[config.mk]
export PLATFORM = ihp-sg13g2
export DESIGN_NAME = mbscore_bus_arbiter
export DESIGN_NICKNAME = d
export VERILOG_FILES = /design/src/rtl/mbscore_bus_arbiter_pkg.sv /design/src/rtl/mbscore_bus_arbiter_prio.sv /design/src/rtl/mbscore_bus_arbiter.sv
export SDC_FILE = /design/constraint.sdc
export NUM_CORES = 1
export LEC_CHECK = 0
export BUFFER_PORTS_ARGS = -buffer_cell sg13g2_buf_1
export CAP_MARGIN = 20
export CORE_MARGIN = 20
export CORE_UTILIZATION = 44
export CTS_CLUSTER_DIAMETER = 60
export CTS_CLUSTER_SIZE = 5
export DETAILED_ROUTE_END_ITERATION = 16
export HOLD_SLACK_MARGIN = 0.02
export PLACE_DENSITY = 0.83
export SLEW_MARGIN = 0
export SYNTH_ARGS = -nofsm -noshare
export SYNTH_HDL_FRONTEND = slang
export SYNTH_SLANG_ARGS = --single-unit
[constraint.sdc]
create_clock -name clk -period 1.4 [get_ports clk]
set_input_delay 0.07 -clock clk [delete_from_list [all_inputs] [get_ports clk]]
set_output_delay 0.07 -clock clk [all_outputs]
set_load 0.01 [all_outputs]
[src/rtl/mbscore_bus_arbiter_pkg.sv]
// Shared constants for the MBScore RAM-port arbiter: default widths,
// FSM state encodings and the encoding of the outstanding read's owner.
package mbscore_bus_arbiter_pkg;

  localparam int DATA_WIDTH_DEF = 32;
  localparam int ADDR_WIDTH_DEF = 32;

  localparam logic [0:0] ST_IDLE    = 1'b0;
  localparam logic [0:0] ST_RD_WAIT = 1'b1;

  typedef enum logic [1:0] {
    OWN_NONE = 2'd0,
    OWN_INST = 2'd1,
    OWN_DATA = 2'd2
  } owner_e;

endpackage

[src/rtl/mbscore_bus_arbiter_prio.sv]
// Winner select for the shared RAM port: data beats inst. With
// MBS_BUS_STARVE_GUARD_EN a run of STARVE_MAX data grants against a waiting fetch forces one inst grant.
module mbscore_bus_prio #(
  parameter int STARVE_MAX = 4
) (
`ifdef MBS_BUS_STARVE_GUARD_EN
  input  logic clk,
  input  logic rst_n,
`endif
  input  logic i_arb_en,
  input  logic i_inst_req,
  input  logic i_data_req,
  output logic o_win_inst,
  output logic o_win_data
);

`ifdef MBS_BUS_STARVE_GUARD_EN
  localparam int CW = $clog2(STARVE_MAX + 1);

  logic [CW-1:0] r_starve_cnt;
  logic          w_force_inst;

  assign w_force_inst = i_inst_req && (r_starve_cnt >= CW'(STARVE_MAX));
  assign o_win_data   = i_arb_en && i_data_req && !w_force_inst;
  assign o_win_inst   = i_arb_en && i_inst_req && !o_win_data;

  // Only data grants that leave a fetch waiting extend the run.
  always_ff @(posedge clk or negedge rst_n) begin
    if (!rst_n) begin
      r_starve_cnt <= '0;
    end else if (o_win_inst) begin
      r_starve_cnt <= '0;
    end else if (o_win_data) begin
      if (!i_inst_req)
        r_starve_cnt <= '0;
      else if (r_starve_cnt != CW'(STARVE_MAX))
        r_starve_cnt <= r_starve_cnt + 1'b1;
    end
  end
`else
  assign o_win_data = i_arb_en && i_data_req;
  assign o_win_inst = i_arb_en && i_inst_req && !i_data_req;
`endif

endmodule

[src/rtl/mbscore_bus_arbiter.sv]
// Sequences MBScore's single RAM port between fetch and load/store, one access
// outstanding. Optional starvation guard: define MBS_BUS_STARVE_GUARD_EN.
module mbscore_bus_arbiter
  import mbscore_bus_arbiter_pkg::*;
#(
  parameter int DATA_WIDTH = DATA_WIDTH_DEF,
  parameter int ADDR_WIDTH = ADDR_WIDTH_DEF,
  parameter int RAM_LAT    = 1,
  parameter int STARVE_MAX = 4
) (
  input  logic                  clk,
  input  logic                  rst_n,
  input  logic                  inst_req,
  input  logic [ADDR_WIDTH-1:0] inst_addr,
  output logic                  inst_gnt,
  output logic                  inst_rvalid,
  output logic [DATA_WIDTH-1:0] inst_rdata,
  input  logic                  data_req,
  input  logic                  data_we,
  input  logic [ADDR_WIDTH-1:0] data_addr,
  input  logic [DATA_WIDTH-1:0] data_wdata,
  output logic                  data_gnt,
  output logic                  data_rvalid,
  output logic [DATA_WIDTH-1:0] data_rdata,
  output logic [ADDR_WIDTH-1:0] ram_addr,
  output logic                  ram_re,
  output logic                  ram_we,
  output logic [DATA_WIDTH-1:0] ram_wdata,
  input  logic [DATA_WIDTH-1:0] ram_rdata
);

  localparam int LAT_W = 2;

  logic [0:0]            r_state;
  logic [LAT_W-1:0]      r_lat_cnt;
  owner_e                r_owner;
  logic                  r_inst_rvalid;
  logic                  r_data_rvalid;
  logic [DATA_WIDTH-1:0] r_inst_rdata;
  logic [DATA_WIDTH-1:0] r_data_rdata;

  logic w_arb_en;
  logic w_win_inst;
  logic w_win_data;
  logic w_ram_re;
  logic w_ram_we;

  // Gating with rst_n keeps every strobe low while reset is held.
  assign w_arb_en = rst_n && (r_state == ST_IDLE);

  mbscore_bus_prio #(
    .STARVE_MAX (STARVE_MAX)
  ) u_prio (
`ifdef MBS_BUS_STARVE_GUARD_EN
    .clk        (clk),
    .rst_n      (rst_n),
`endif
    .i_arb_en   (w_arb_en),
    .i_inst_req (inst_req),
    .i_data_req (data_req),
    .o_win_inst (w_win_inst),
    .o_win_data (w_win_data)
  );

  assign w_ram_we = w_win_data && data_we;
  assign w_ram_re = w_win_inst || (w_win_data && !data_we);

  assign inst_gnt    = w_win_inst;
  assign data_gnt    = w_win_data;
  assign ram_re      = w_ram_re;
  assign ram_we      = w_ram_we;
  assign ram_addr    = w_win_data ? data_addr : (w_win_inst ? inst_addr : '0);
  assign ram_wdata   = w_ram_we ? data_wdata : '0;
  assign inst_rvalid = r_inst_rvalid;
  assign data_rvalid = r_data_rvalid;
  assign inst_rdata  = r_inst_rdata;
  assign data_rdata  = r_data_rdata;

  always_ff @(posedge clk or negedge rst_n) begin
    if (!rst_n) begin
      r_state       <= ST_IDLE;
      r_lat_cnt     <= '0;
      r_owner       <= OWN_NONE;
      r_inst_rvalid <= 1'b0;
      r_data_rvalid <= 1'b0;
      r_inst_rdata  <= '0;
      r_data_rdata  <= '0;
    end else begin
      r_inst_rvalid <= 1'b0;
      r_data_rvalid <= 1'b0;
      if (r_state == ST_IDLE) begin
        if (w_ram_we) begin
          r_data_rvalid <= 1'b1;
        end else if (w_ram_re) begin
          r_state   <= ST_RD_WAIT;
          r_owner   <= w_win_inst ? OWN_INST : OWN_DATA;
          r_lat_cnt <= LAT_W'(RAM_LAT - 1);
        end
      end else if (r_lat_cnt == '0) begin
        // ram_rdata is valid now; an ownerless wait just falls back to IDLE.
        r_state <= ST_IDLE;
        r_owner <= OWN_NONE;
        if (r_owner == OWN_INST) begin
          r_inst_rdata  <= ram_rdata;
          r_inst_rvalid <= 1'b1;
        end else if (r_owner == OWN_DATA) begin
          r_data_rdata  <= ram_rdata;
          r_data_rvalid <= 1'b1;
        end
      end else begin
        r_lat_cnt <= r_lat_cnt - 1'b1;
      end
    end
  end

endmodule

## Word level (Yosys, flattened, before mapping)

Cells that the tools add are included.

| word-level totals | value |
|---|---|
| output and inout bits | 134 |
| flip-flop bits (word level) | 71 |

| operators by class | value |
|---|---|
| equality and inequality tests | 5 |
| muxes and demuxes | 24 |
| reduce and logical (&&, ||, !) cells | 15 |
| $add $sub $neg | 1 |
| bitwise operators | 2 |

Operator list:

| cell | count |
|---|---|
| $mux 32 | 3 |
| $mux 2 | 9 |
| $mux 1 | 12 |
| $reduce_and 3->1 | 3 |
| $logic_and 1x1->1 | 6 |
| $ne 2x2->1 const B | 2 |
| $reduce_and 4->1 | 1 |
| $eq 2x1->1 const B | 1 |
| $eq 2x2->1 const B | 1 |
| $logic_not 1->1 | 2 |
| $logic_not 2->1 | 1 |
| $ne 2x1->1 const B | 1 |
| $not 1->1 | 2 |
| $reduce_bool 2->1 | 1 |
| $sub 2x1->2 const B | 1 |
| $logic_or 1x1->1 | 1 |

## Logic depth before layout (Yosys ltp)

Gate-level depths: netlist of the first run.

| logic depth | value |
|---|---|
| depth in word-level cells | 8 |
| gate-level depth with buffers | 5 |
| mapped depth without buffers | 4 |

## Cells and area by module

From an unflattened synthesis of the first run, not the netlist that was laid out.

| second synthesis, totals | value |
|---|---|
| cells, all modules | 283 |
| area, all modules | 6038.9 um^2 |

Modules (own cells, without submodules):

| module | times used | area each (um^2) | cells each |
|---|---|---|---|
| mbscore_bus_arbiter | 1 | 6009.9 | 280 |
| mbscore_bus_prio | 1 | 29.0 | 3 |

## Worst setup path before layout of the first run

No wires, ideal clock.

| path | value |
|---|---|
| path kind | register to register |
| start point | register r_state |
| end point | register r_data_rdata[0], in the netlist data_rdata[0] |
| slack | 0.299 ns |
| cell stages (with the launch flop) | 5 |
| clock period less this slack | 1.101 ns |
| data required time | 1.278 ns |
| data arrival time | 0.979 ns |
| cells stage by stage | dfrbpq_1 -> nand2b_2 -> nor4_2 -> buf_8 -> mux2_1 |

| on the way | value |
|---|---|
| cells in the longest elaborated chain, start to end | 1 |

Ends and longest elaborated chain:

| element | line | text |
|---|---|---|
| start, declared | mbscore_bus_arbiter.sv:34 | `logic [0:0] r_state;` |
| start signal, assigned | mbscore_bus_arbiter.sv:81 | `r_state <= ST_IDLE;` |
| start signal, assigned | mbscore_bus_arbiter.sv:95 | `r_state <= ST_RD_WAIT;` |
| start signal, assigned | mbscore_bus_arbiter.sv:101 | `r_state <= ST_IDLE;` |
| $reduce_and 4->1 (no line) | n/a |  |
| end signal, assigned | mbscore_bus_arbiter.sv:107 | `r_data_rdata <= ram_rdata;` |
| end, declared | mbscore_bus_arbiter.sv:40 | `logic [DATA_WIDTH-1:0] r_data_rdata;` |

Every way passes these cells.
A chain may end at the register's enable or synchronous reset.

## Worst setup path in the final report of the first run

| path | value |
|---|---|
| start point | register r_state |
| end point | output port ram_addr[11] |

| on the way | value |
|---|---|
| cells in the longest elaborated chain, start to end | 6 |
| elaborated cells between the ends (all ways) | 7 |
| classes of those cells | mux: 2; bitwise: 1; reduce/logical: 4 |

Ends and longest elaborated chain:

| element | line | text |
|---|---|---|
| $not 1->1 (*) | n/a |  |
| $logic_and 1x1->1 (*) | mbscore_bus_arbiter.sv:49 | `assign w_arb_en = rst_n && (r_state == ST_IDLE);` |
| $logic_and 1x1->1 (2 in series) | mbscore_bus_arbiter_prio.sv:42 | `assign o_win_inst = i_arb_en && i_inst_req && !i_data_req;` |
| $mux 32 | mbscore_bus_arbiter.sv:72 | `assign ram_addr = w_win_data ? data_addr : (w_win_inst ? inst_addr : '0);` |
| $mux 32 (*) | mbscore_bus_arbiter.sv:72 |  |
| end, declared | mbscore_bus_arbiter.sv:25 | `output logic [ADDR_WIDTH-1:0] ram_addr,` |

Mark *: on every way between the ends. The rest lies on a longest branch, timed or not.

==> results of run 1 <==
## state kept, by name, indices dropped and copies added (netlist names)
register and count:
r_lat_cnt 2, inst_rvalid 1, data_rvalid 1, inst_rdata 32
data_rdata 32, r_state 1, r_owner 2
## routing by layer
metal,global-route usage,vias to the layer above
Metal1,-,1827
Metal2,0.2515,1608
Metal3,0.1693,83
Metal4,0.001780,0
Metal5,0,-
## final cells by class
cell class                      instances  area (um2)
Timing Repair Buffer                  354        2983
Sequential cell                        71        3480
Fill cell                             596        4059
Multi-Input combinational cell        187        2330
Clock buffer                           17       391.9
Inverter                               38       206.8
Clock inverter                          9       48.99
## cells in the mapped netlist
| library cell | number |
|---|---|
| nand3b_1 | 2 |
| inv_1 | 38 |
| nand3_1 | 33 |
| buf_2 | 1 |
| or2_2 | 1 |
| nor4_2 | 2 |
| or2_1 | 2 |
| nand2_1 | 5 |
| dfrbpq_1 | 71 |
| and3_1 | 1 |
| and2_1 | 32 |
| buf_8 | 6 |
| mux2_1 | 62 |
| buf_4 | 1 |
| mux2_2 | 3 |
| nand2b_2 | 1 |
| o21ai_1 | 38 |
| nor2_1 | 2 |
| nor2b_1 | 2 |
| nand2b_1 | 1 |
| buf_1 | 14 |
## worst paths after layout
path                             endpoint  slack, ns  cells past startpoint
setup / recovery             ram_addr[11]       0.11                      6
hold / removal                 r_owner[0]       0.04                      4
setup reg to reg            inst_rdata[6]       0.14                      6
hold reg to reg             data_rdata[3]       0.32                      1
max in group asynchronous  data_rdata[14]       0.57                      5
min in group asynchronous   inst_rdata[8]       0.13                      2
## through the flow
step	setup TNS, ns	util
after floorplan	0	-
after global placement	0	0.6164
after detailed placement	0	0.6164
after CTS	-0.2620	0.6897
after global routing	0	0.6993
final	0	0.6993
## worst register-to-register path, stage by stage, from the launching register on
cell and delay, ns:
dfrbpq_2 0.20, buf_1 0.11, nand2b_2 0.10, nor4_2 0.16
buf_8 0.13, buf_1 0.21, mux2_1 0.22
## what timing repair did
item | CTS | global route
gates cloned | 0 | 0
gates resized for setup | 4 | 20
setup buffers | 0 | 5
setup endpoints to repair | 54 | 52
endpoints found under the hold margin | 66 | 0
pin swaps | 0 | 2
hold buffers | 33 | 0
## where the power goes
| part | total (mW) | internal (mW) | switching, mW |
|---|---|---|---|
| Sequential | 4.33 | 3.99 | 0.333 |
| Combinational | 1.72 | 0.902 | 0.822 |
| Clock | 1.42 | 0.879 | 0.540 |
| Total | 7.47 | 5.78 | 1.69 |
## kinds of logic (layout without fill, tap and decap cells)
logic type	count (synthesis)	after routing	share of synthesized area
buf+inv	60	418	0.07548
simple gates	84	84	0.1264
flops	71	71	0.5544
compound gates	38	38	0.05495
mux	65	65	0.1888
==> summary.md, run 1 <==
| Metric | Value |
|---|---|
| Drt total wl | `~20000 um` |
| Post-DRT Antenna Nets | `0` |
| Row count | `30` |
| Top cell by count, worst path | `buf_2` |
| DR top layer | `Metal4` |
| Number of iterations in the first detailed-routing pass | `4` |
| CP top delay family | `buffers and inverters` |
| Final hold slack | `0.04224 ns` |
| Cells after Synth | `about 320` |
| Commonest cells after routing, fill and taps aside | `302 x buf_1, 70 x dfrbpq_1, 62 x mux2_1, 47 x inv_1, 38 x o21ai_1` |
| Worst hold path class | `in2reg` |
| Final Skew | `about 0.0027 ns` |
| Vias in the first global route | `about 3600` |
| Worst-path cell chain | `nand3b_1 -> buf_2 -> buf_1 -> buf_4 -> o21ai_1 -> buf_2` |
| Synth cell types | `21` |
| Post-synthesis sequential area ratio | `0.5544` |
| Power per cell area | `791.3 nW/um2` |
| Final Power | `between 7 and 8 mW` |
| # diodes | `0` |
| Final Cycle Share | `0.9246` |
| Root Buffer | `buf_4` |
| VDD IR max | `10.87 mV` |
| Final Non-Filler Cells | `between 600 and 700` |
| Final setup viols | `0` |
| CTS tree | `built` |
| Net count after synthesis | `451` |
| Crit Path Max Fanout | `6` |
| Placed cell areas | `between 8000 and 9000 um2` |
| Yosys warnings | `1` |
| Hpwl dp | `16440 um` |
| CP peak stage delay | `approximately 0.2 ns` |
| Violations in the final reports | `max-fanout violations` |
| DR vias | `about 3500` |
| Outcome | `complete, but fails checks` |
| Startpoint types | `register` |
| CP Data Required Time | `~1.3 ns` |
| Clock Latency Late Sink | `0.33 ns` |
| DR iter-0 viols | `about 160` |
| Synth top area cells | `dfrbpq_1 55%, mux2_1 18%, o21ai_1 5.5%, nand3_1 4.8%, and2_1 4.6%` |
| Yosys top cell area share | `0.5544` |
| First-pass GRT wire length | `28780 um` |
| Area leader, netlist | `dfrbpq_1` |
| Port buffer count | `266` |
| Maxcap violations | `0` |
| Clock buffer count from CTS | `17` |
| Cells after DPL | `between 600 and 700` |
| Metal3 Wirelength | `~9500 um` |
| Hold Path Origin | `inst_req` |
| Initial antenna violation count | `0` |
| Clock sink count | `71` |
| CP Buf/Inv Count | `4` |
| GPL Wtd Cong | `~0.70` |
| Clk slew on worst S/H paths | `0.03 ns` |
| Period minus WS final | `1.294 ns` |
| Tap cell count | `0` |
| Slew Viols, Final | `0` |
| Share of cells above drive strength 1 | `0.06805` |
| Critical path endpoint category | `output pin` |
| Die extent in x | `between 150 and 200 um` |
| Reg-to-Reg Start | `r_state` |
| #FFs+latches synth | `71` |
| Initial core utilization | `0.4648` |
| Ports | `approximately 270` |
| Relative slew slack | `0.9093` |
| Crit path kind | `reg2out` |
| DRC | `0` |
| Most common cell after layout, fill and taps aside | `buf_1` |
| PnR worst setup slack | `0.1056 ns` |
| Mapped cell area | `~6300 um2` |
| Lkg Pwr | `between 300 and 400 nW` |
| Worst-margin pin slew | `0.2273 ns` |
| Core ar. | `between 10000 and 15000 um2` |
| Largest net degree at the start of global routing | `17` |
| CTS HTree Levels | `4` |
| Metal4 WL | `approximately 430 um` |
| WL Metal2 | `about 10000 um` |
| Clock Path Buffers | `2` |
| GRT overflow | `0` |
| Die area | `25410 um2` |
| Fin. Hold Viols | `0` |
| DR vias/cell | `5.204` |
| Post-placement setup slack | `roughly 0.21 ns` |
| CP Launch Point | `r_state` |
| Max-fanout violation count | `1` |
| Drt wl/cell | `29.25 um` |
| Max Freq | `between 700 and 800 MHz` |
| Final instance area | `approximately 9400 um2` |
| Unrepaired setup endpoints after global routing | `false` |
| Layout area overhead | `50.46%` |
| Final #Nets | `between 800 and 900` |
| Tot GR Track Use | `0.1033` |
| Critical Path AT | `approximately 1.2 ns` |
| Syn_area_per_cell | `19.73 um2` |
| Slowest-stage cell, CP | `dfrbpq_2` |
| Die height | `159.4 um` |
(Power assumes the default switching activity.)
==> inputs of run 2 (changes only) <==
--- a/config.mk
+++ b/config.mk
@@ -7,14 +7,16 @@
 export LEC_CHECK = 0
 export BUFFER_PORTS_ARGS = -buffer_cell sg13g2_buf_1
 export CAP_MARGIN = 20
+export CORE_ASPECT_RATIO = 0.7
 export CORE_MARGIN = 20
-export CORE_UTILIZATION = 44
+export CORE_UTILIZATION = 43
 export CTS_CLUSTER_DIAMETER = 60
 export CTS_CLUSTER_SIZE = 5
 export DETAILED_ROUTE_END_ITERATION = 16
 export HOLD_SLACK_MARGIN = 0.02
-export PLACE_DENSITY = 0.83
+export PLACE_DENSITY = 0.82
 export SLEW_MARGIN = 0
 export SYNTH_ARGS = -nofsm -noshare
 export SYNTH_HDL_FRONTEND = slang
+export SYNTH_HIERARCHICAL = 1
 export SYNTH_SLANG_ARGS = --single-unit
==> summary.md, run 2 <==
| Metric | Value |
|---|---|
| Layout area overhead | `56.83%` |
| Die extent in x | `181.7 um (+14%)` |
| Fin. Hold Viols | `0 (unchanged)` |
| CTS HTree Levels | `4 (unchanged)` |
| Clk slew on worst S/H paths | `0.03 ns (about the same)` |
| Post-synthesis mux area share | `0.1932 (+0.004352)` |
| Synth top area cells | `dfrbpq_1 58%, mux2_1 18%, a22oi_1 5.7%, and2_1 5.1%, inv_1 3.3%` |
| # diodes | `0 (unchanged)` |
| Power per cell area | `959.2 nW/um2 (+21%)` |
| Storage element area | `3480 um2 (unchanged)` |
| Die area | `25280 um2 (-0.53%)` |
| Post-synthesis sequential area ratio | `0.5760 (+0.02160)` |
| Share of cells above drive strength 1 | `0.08847 (+0.02042)` |
| Tot GR Track Use | `0.1027 (-0.0006418)` |
| DR vias/cell | `5.398 (+3.7%)` |
| DR vias | `3417 (-2.9%)` |
| Area leader, netlist | `dfrbpq_1` |
| Worst hold path class | `in2reg` |
| Max-fanout violation count | `1 (unchanged)` |
| Lkg Pwr | `329.4 nW (-0.73%)` |
| Outcome | `complete, but fails checks` |
| Port buffer count | `266 (unchanged)` |
| Drt total wl | `19830 um (+0.28%)` |
| Critical path endpoint category | `output pin` |
| Mapped cell area | `6040 um2 (-3.7%)` |
| Vias in the first global route | `3578 (-1.6%)` |
| Post-layout util | `0.7103 (+0.01101)` |
| Slew Viols, Final | `0 (unchanged)` |
| Fillers | `568 (-4.7%)` |
| Net count after synthesis | `416 (-7.8%)` |
| Most common cell after layout, fill and taps aside | `buf_1` |
| Clock Path Buffers | `2 (unchanged)` |
| DRC | `0 (unchanged)` |
| Synth cell types | `26 (+24%)` |
| Combinational family with the most area after synthesis | `multiplexers` |
| Worst-margin pin slew | `0.2704 ns (+0.04303 ns)` |
| Initial antenna violation count | `0 (unchanged)` |
| VDD IR max | `19.93 mV (+83%)` |
| Maxcap violations | `0 (unchanged)` |
| Tap cell count | `0 (unchanged)` |
| Final Power | `9.086 mW (+22%)` |
| Largest net degree at the start of global routing | `17 (unchanged)` |
| Final hold slack | `0.1491 ns (+0.1069 ns)` |
| CP Data Required Time | `1.33 ns (about the same)` |
| Clock Latency Late Sink | `0.28 ns (-0.05 ns)` |
| CTS tree | `built` |
| Initial core utilization | `0.4529 (-0.01186)` |
| Relative slew slack | `0.8922 (-0.01716)` |
| Yosys top cell area share | `0.5760 (+0.02160)` |
| Post-DRT Antenna Nets | `0 (unchanged)` |
| Die height | `139.2 um (-13%)` |
| GPL Wtd Cong | `0.6546 (-6.2%)` |
| Area occupied by multi-input gates | `2150 um2 (-7.7%)` |
| Critical Path AT | `1.25 ns (+0.03 ns)` |
| Period minus WS final | `1.320 ns (+0.02593 ns)` |
| Violations in the final reports | `max-fanout violations` |
| Ports | `267 (unchanged)` |
| Crit Path Max Fanout | `8 (+2)` |
| Final Skew | `0.005580 ns (+0.002879 ns)` |
| Commonest cells after routing, fill and taps aside | `282 x buf_1, 70 x dfrbpq_1, 61 x mux2_1, 45 x inv_1, 33 x and2_1` |
| Number of iterations in the first detailed-routing pass | `4 (unchanged)` |
| Compound-Gate Fraction of Synth Area | `0.07251 (+0.01756)` |
| #FFs+latches synth | `71 (unchanged)` |
| Simple-gate share of the synthesized area | `0.08803 (-0.03834)` |
| Drt wl/cell | `31.33 um (+7.1%)` |
| Most frequent cell after synthesis | `dfrbpq_1` |
| GRT overflow | `0 (unchanged)` |
| Most common flop cell mapped by yosys | `dfrbpq_1` |
| Crit path kind | `reg2out` |
| Final Cycle Share | `0.9431 (+0.01852)` |
| Startpoint types | `register` |
| Final #Nets | `759 (-5.4%)` |
| List of most frequent post-synthesis cells | `71 x dfrbpq_1, 61 x mux2_1, 37 x inv_1, 34 x and2_1, 32 x a22oi_1` |
| Core ar. | `13340 um2 (-1.2%)` |
| R2R setup slack | `0.17 ns (+0.03 ns)` |
| Clock buffer count from CTS | `17 (unchanged)` |
| XOR/XNOR Fraction of Synth Area | `0 (unchanged)` |
| Row count | `25 (-17%)` |
| Cells after Synth | `283 (-11%)` |
| Yosys warnings | `4 (+3)` |
| Clock sink count | `71 (unchanged)` |
| Root Buffer | `buf_8` |
| Final setup viols | `0 (unchanged)` |
| DR iter-0 viols | `214 (+36%)` |
| First-pass GRT wire length | `28730 um (-0.17%)` |
| Hpwl dp | `16120 um (-1.9%)` |
| Max Freq | `757.4 MHz (-2.0%)` |
| Syn_area_per_cell | `21.34 um2 (+8.2%)` |
run 2: cell types whose count changed after synthesis, moves of 3 or more:
cell,before,now
buf_1,14,9
o21ai_1,38,1
a21oi_1,0,3
nand2_1,5,1
nand3_1,33,2
a22oi_1,0,32
run 2: worst paths after layout:
| check | startpoint | cells after the start | endpoint |
|---|---|---|---|
| worst min-delay path | data_we | 4 | r_lat_cnt[1] |
| min in group asynchronous | rst_n | 2 | inst_rdata[9] |
| max in group asynchronous | rst_n | 5 | data_rdata[6] |
| worst max-delay path | r_state | 9 | ram_addr[29] |
| worst max register to register | r_lat_cnt[0] | 5 | inst_rdata[30] |
| worst min register to register | data_rdata[15] | 1 | data_rdata[15] |
run 2: logic make-up after synthesis:
kind of cell / Yosys count
simple gates: 54
mux: 64
compound gates: 40
flops: 71
buf+inv: 54
run 2: report_power, final:
group	switching, mW	internal (mW)	total, mW
clock network	0.703	1.72	2.43
logic	1.07	1.16	2.24
registers	0.347	4.08	4.42
run 2: timing repair:
item                                    in CTS  in global routing
hold buffers                                32                  0
gates resized for setup                      7                 21
hold endpoints to repair                    62                  0
setup buffers                                2                  0
endpoints found under the setup margin      54                 60
run 2: routing by layer:
layer,routed length [um],GRT usage,up-vias
Metal2,11380,0.2773,1628
Metal3,7946,0.1477,75
Metal4,502,0.002143,0
Metal5,0,0,-
Metal1,-,-,1714
run 2: per-stage QoR:
stage	instances	cell area, um2	setup TNS, ns	worst slack (ns)
after floorplan	283	6040	0	0.2942
after global placement	573	8058	0	0.2064
after detailed placement	574	8065	0	0.09456
after CTS	634	9428	0	0.001831
after global routing	633	9473	-0.004598	-0.004598
final	633	9473	0	0.07962
run 2: final cells by class:
| type | instances | share of cell area |
|---|---|---|
| flip-flops and latches | 71 | 0.3674 |
| repair buffers | 340 | 0.2992 |
| multi-input cells | 158 | 0.2270 |
| clock buffers | 17 | 0.07910 |
| inverters | 38 | 0.02222 |
| clock inverters | 9 | 0.005171 |
run 2: critical path, cell delays in order (launching register included):
cell	delay, ns
dfrbpq_2	0.21
nor2b_2	0.06
and3_1	0.12
nor2b_2	0.11
buf_2	0.10
buf_8	0.08
buf_8	0.07
a22oi_1	0.07
inv_1	0.05
buf_2	0.09
==> inputs of run 3 (changes only) <==
--- a/config.mk
+++ b/config.mk
@@ -7,14 +7,16 @@
 export LEC_CHECK = 0
 export BUFFER_PORTS_ARGS = -buffer_cell sg13g2_buf_1
 export CAP_MARGIN = 20
+export CELL_PAD_IN_SITES_DETAIL_PLACEMENT = 1
+export CELL_PAD_IN_SITES_GLOBAL_PLACEMENT = 1
 export CORE_ASPECT_RATIO = 0.7
 export CORE_MARGIN = 20
-export CORE_UTILIZATION = 43
+export CORE_UTILIZATION = 32
 export CTS_CLUSTER_DIAMETER = 60
 export CTS_CLUSTER_SIZE = 5
 export DETAILED_ROUTE_END_ITERATION = 16
 export HOLD_SLACK_MARGIN = 0.02
-export PLACE_DENSITY = 0.82
+export PLACE_DENSITY = 0.81
 export SLEW_MARGIN = 0
 export SYNTH_ARGS = -nofsm -noshare
 export SYNTH_HDL_FRONTEND = slang
==> summary.md, run 3 (synthesis results as in run 2) <==
| Metric | Value |
|---|---|
| CTS tree | `built` |
| Tot GR Track Use | `0.08724 (-0.01542)` |
| Cells on Worst Hold Path | `4 (unchanged)` |
| Tap cell count | `0 (unchanged)` |
| Initial core utilization | `0.3366 (-0.1163)` |
| Pint | `7.021 mW (+0.84%)` |
| CP Launch Point | `r_state` |
| Final Skew | `0.01031 ns (+0.004730 ns)` |
| Initial antenna violation count | `0 (unchanged)` |
| Crit path to | `ram_wdata[0]` |
| Commonest cells after routing, fill and taps aside | `284 x buf_1, 70 x dfrbpq_1, 61 x mux2_1, 45 x inv_1, 33 x and2_1` |
| DR vias | `3365 (-1.5%)` |
| Outcome | `complete, but fails checks` |
| Relative slew slack | `0.9038 (+0.01163)` |
| Final Cycle Share | `0.9275 (-0.01560)` |
| Power per cell area | `947.1 nW/um2 (-1.3%)` |
| Worst-margin pin slew | `0.2412 ns (-0.02916 ns)` |
| Number of iterations in the first detailed-routing pass | `4 (unchanged)` |
| GPL Wtd Cong | `0.6440 (-1.6%)` |
| Worst hold path class | `in2reg` |
| Final #Nets | `769 (+1.3%)` |
| Worst path depth | `9 (unchanged)` |
| Setup TNS | `0 ns (unchanged)` |
| CP top delay family | `buffers and inverters` |
| First-pass GRT wire length | `30230 um (+5.2%)` |
| CTS HTree Levels | `4 (unchanged)` |
| Slew Viols, Final | `0 (unchanged)` |
| Root Buffer | `buf_8` |
| Crit Path Max Fanout | `8 (unchanged)` |
| Critical Path AT | `1.23 ns (-0.02 ns)` |
| Fillers | `1211 (+110%)` |
| Top Usage Layer GRT | `Metal2` |
| R2R setup slack | `0.23 ns (+0.06 ns)` |
| Drt wl/cell | `32.36 um (+3.3%)` |
| Period minus WS final | `1.299 ns (-0.02184 ns)` |
| Clk slew on worst S/H paths | `0.03 ns (about the same)` |
| Port buffer count | `266 (unchanged)` |
| Drt total wl | `20810 um (+4.9%)` |
| Psw | `2.125 mW (about the same)` |
| CP Data Required Time | `1.33 ns (about the same)` |
| Max-fanout violation count | `1 (unchanged)` |
| Most common cell after layout, fill and taps aside | `buf_1` |
| Flop pwr share | `0.479 (-0.008)` |
| Largest net degree at the start of global routing | `17 (unchanged)` |
| Ports | `267 (unchanged)` |
| WL Metal2 | `11950 um (+5.0%)` |
| Vias in the first global route | `3798 (+6.1%)` |
| DR iter-0 viols | `156 (-27%)` |
| Row count | `29 (+16%)` |
| Clock buffer count from CTS | `17 (unchanged)` |
| Post-layout util | `0.5383 (-0.1721)` |
| Final setup viols | `0 (unchanged)` |
| DRC | `0 (unchanged)` |
| Metal4 WL | `196 um (-61%)` |
| Unrepaired setup endpoints after global routing | `false` |
| Final instance area | `9658 um2 (+2.0%)` |
| Share of cells above drive strength 1 | `0.09953 (+0.01107)` |
| Crit path kind | `reg2out` |
| Metal3 Wirelength | `8662 um (+9.0%)` |
| Hpwl dp | `17280 um (+7.2%)` |
| Die extent in x | `204.2 um (+12%)` |
| Slowest-stage cell, CP | `dfrbpq_2` |
| Violations in the final reports | `max-fanout violations` |
| Die area | `31640 um2 (+25%)` |
| Core ar. | `17940 um2 (+35%)` |
| Worst-path cell chain | `nor2b_2 -> and2_2 -> nand2_2 -> inv_4 -> buf_8 -> buf_4 -> buf_1 -> and2_1 -> buf_2` |
| Clock Path Buffers | `2 (unchanged)` |
| Maxcap violations | `0 (unchanged)` |
| VDD IR max | `6.983 mV (-65%)` |
| GRT overflow | `0 (unchanged)` |
| CP Buf/Inv Count | `5 (unchanged)` |
| Startpoint types | `register` |
| Clock sink count | `71 (unchanged)` |
| Metal2 Use GR | `0.2296 (-0.04774)` |
| Critical R2R Capture | `inst_rdata[0]` |
| Reg-to-Reg Start | `r_state` |
| Share of total power in the clock network | `0.265 (-0.002)` |
| Critical path endpoint category | `output pin` |
| Die height | `154.9 um (+11%)` |
| Lkg Pwr | `527.2 nW (+60%)` |
| Comb power frac | `0.255 (+0.009)` |
| Clock Latency Late Sink | `0.29 ns (about the same)` |
| DR vias/cell | `5.233 (-3.1%)` |
| Fin. Hold Viols | `0 (unchanged)` |
| Metal4 Use GR | `0.0009908 (-0.001152)` |
| Metal3 GRT Util | `0.1306 (-0.01714)` |
| Placed cell areas | `8259 um2 (+2.4%)` |
| Post-DRT Antenna Nets | `0 (unchanged)` |
| Layout area overhead | `59.90%` |
| CP peak stage delay | `0.18 ns (-0.03 ns)` |
| Reg2Reg Depth | `6 (+1)` |
| Max Freq | `770.1 MHz (+1.7%)` |
| # diodes | `0 (unchanged)` |
| Switch share | `0.2323 (-0.001354)` |
## run 3: cell count changes in the layout (fill, tap and decap cells not counted), sizes merged
cell  change
buf      +10
## run 3: cell type report
| class | instances | area, um2 | share of cell area |
|---|---|---|---|
| multi-input cells | 158 | 2150 | 0.2226 |
| clock buffers | 17 | 749.3 | 0.07759 |
| repair buffers | 350 | 3016 | 0.3122 |
| inverters | 38 | 214.1 | 0.02217 |
| flip-flops and latches | 71 | 3480 | 0.3603 |
| clock inverters | 9 | 48.99 | 0.005072 |
## run 3: repair_timing
item / in CTS / in global routing
hold buffers: 32 / 0
endpoints found under the hold margin: 64 / 0
pin swaps: 0 / 2
endpoints found under the setup margin: 58 / 43
setup buffers: 0 / 1
resized for setup: 25 / 5
## run 3: how the worst min path moves through the flow
stage | end | startpoint
6_report | data_rvalid | data_we
3_3_place_gp | inst_rdata[5] | ram_rdata[5]
3_5_place_dp | inst_rdata[10] | ram_rdata[10]
5_1_grt | data_rvalid | data_we
2_1_floorplan | data_rdata[0] | rst_n
4_1_cts | data_rvalid | data_we
## run 3: metal layers
| metal | up-vias | share of wire |
|---|---|---|
| Metal2 | 1584 | 0.57 |
| Metal3 | 39 | 0.42 |
| Metal1 | 1742 | - |
| Metal5 | - | 0 |
| Metal4 | 0 | 0.0094 |
## run 3: worst reg2reg max path, stage delays in order, from the launching register on
cell and delay, ns:
dfrbpq_2 0.19, buf_1 0.12, nand2b_2 0.12, nor4_2 0.13, buf_2 0.15, buf_2 0.16, mux2_2 0.20
## run 3: power by group through the flow
stage / sequential (mW) / clock, mW / combinational [mW]
after floorplan: 4.54 / 0 / 1.05
after global placement: 4.39 / 0 / 2.20
after detailed placement: 4.41 / 0 / 2.28
after CTS: 4.39 / 2.48 / 2.37
after global routing: 4.47 / 2.55 / 2.55
final: 4.39 / 2.43 / 2.34
## run 3: per-stage QoR
step | hold slack, ns | worst slack (ns) | total power, mW | std cells
finish | 0.09520 | 0.1015 | 9.147 | 643
global placement | 0.2740 | 0.1307 | 6.589 | 583
floorplan | 0.1670 | 0.2942 | 5.584 | 283
global route | 0.09041 | 0.0001317 | 9.561 | 643
CTS | 0.09681 | 0.0007860 | 9.240 | 643
detailed placement | 0.2779 | 0.01212 | 6.684 | 585
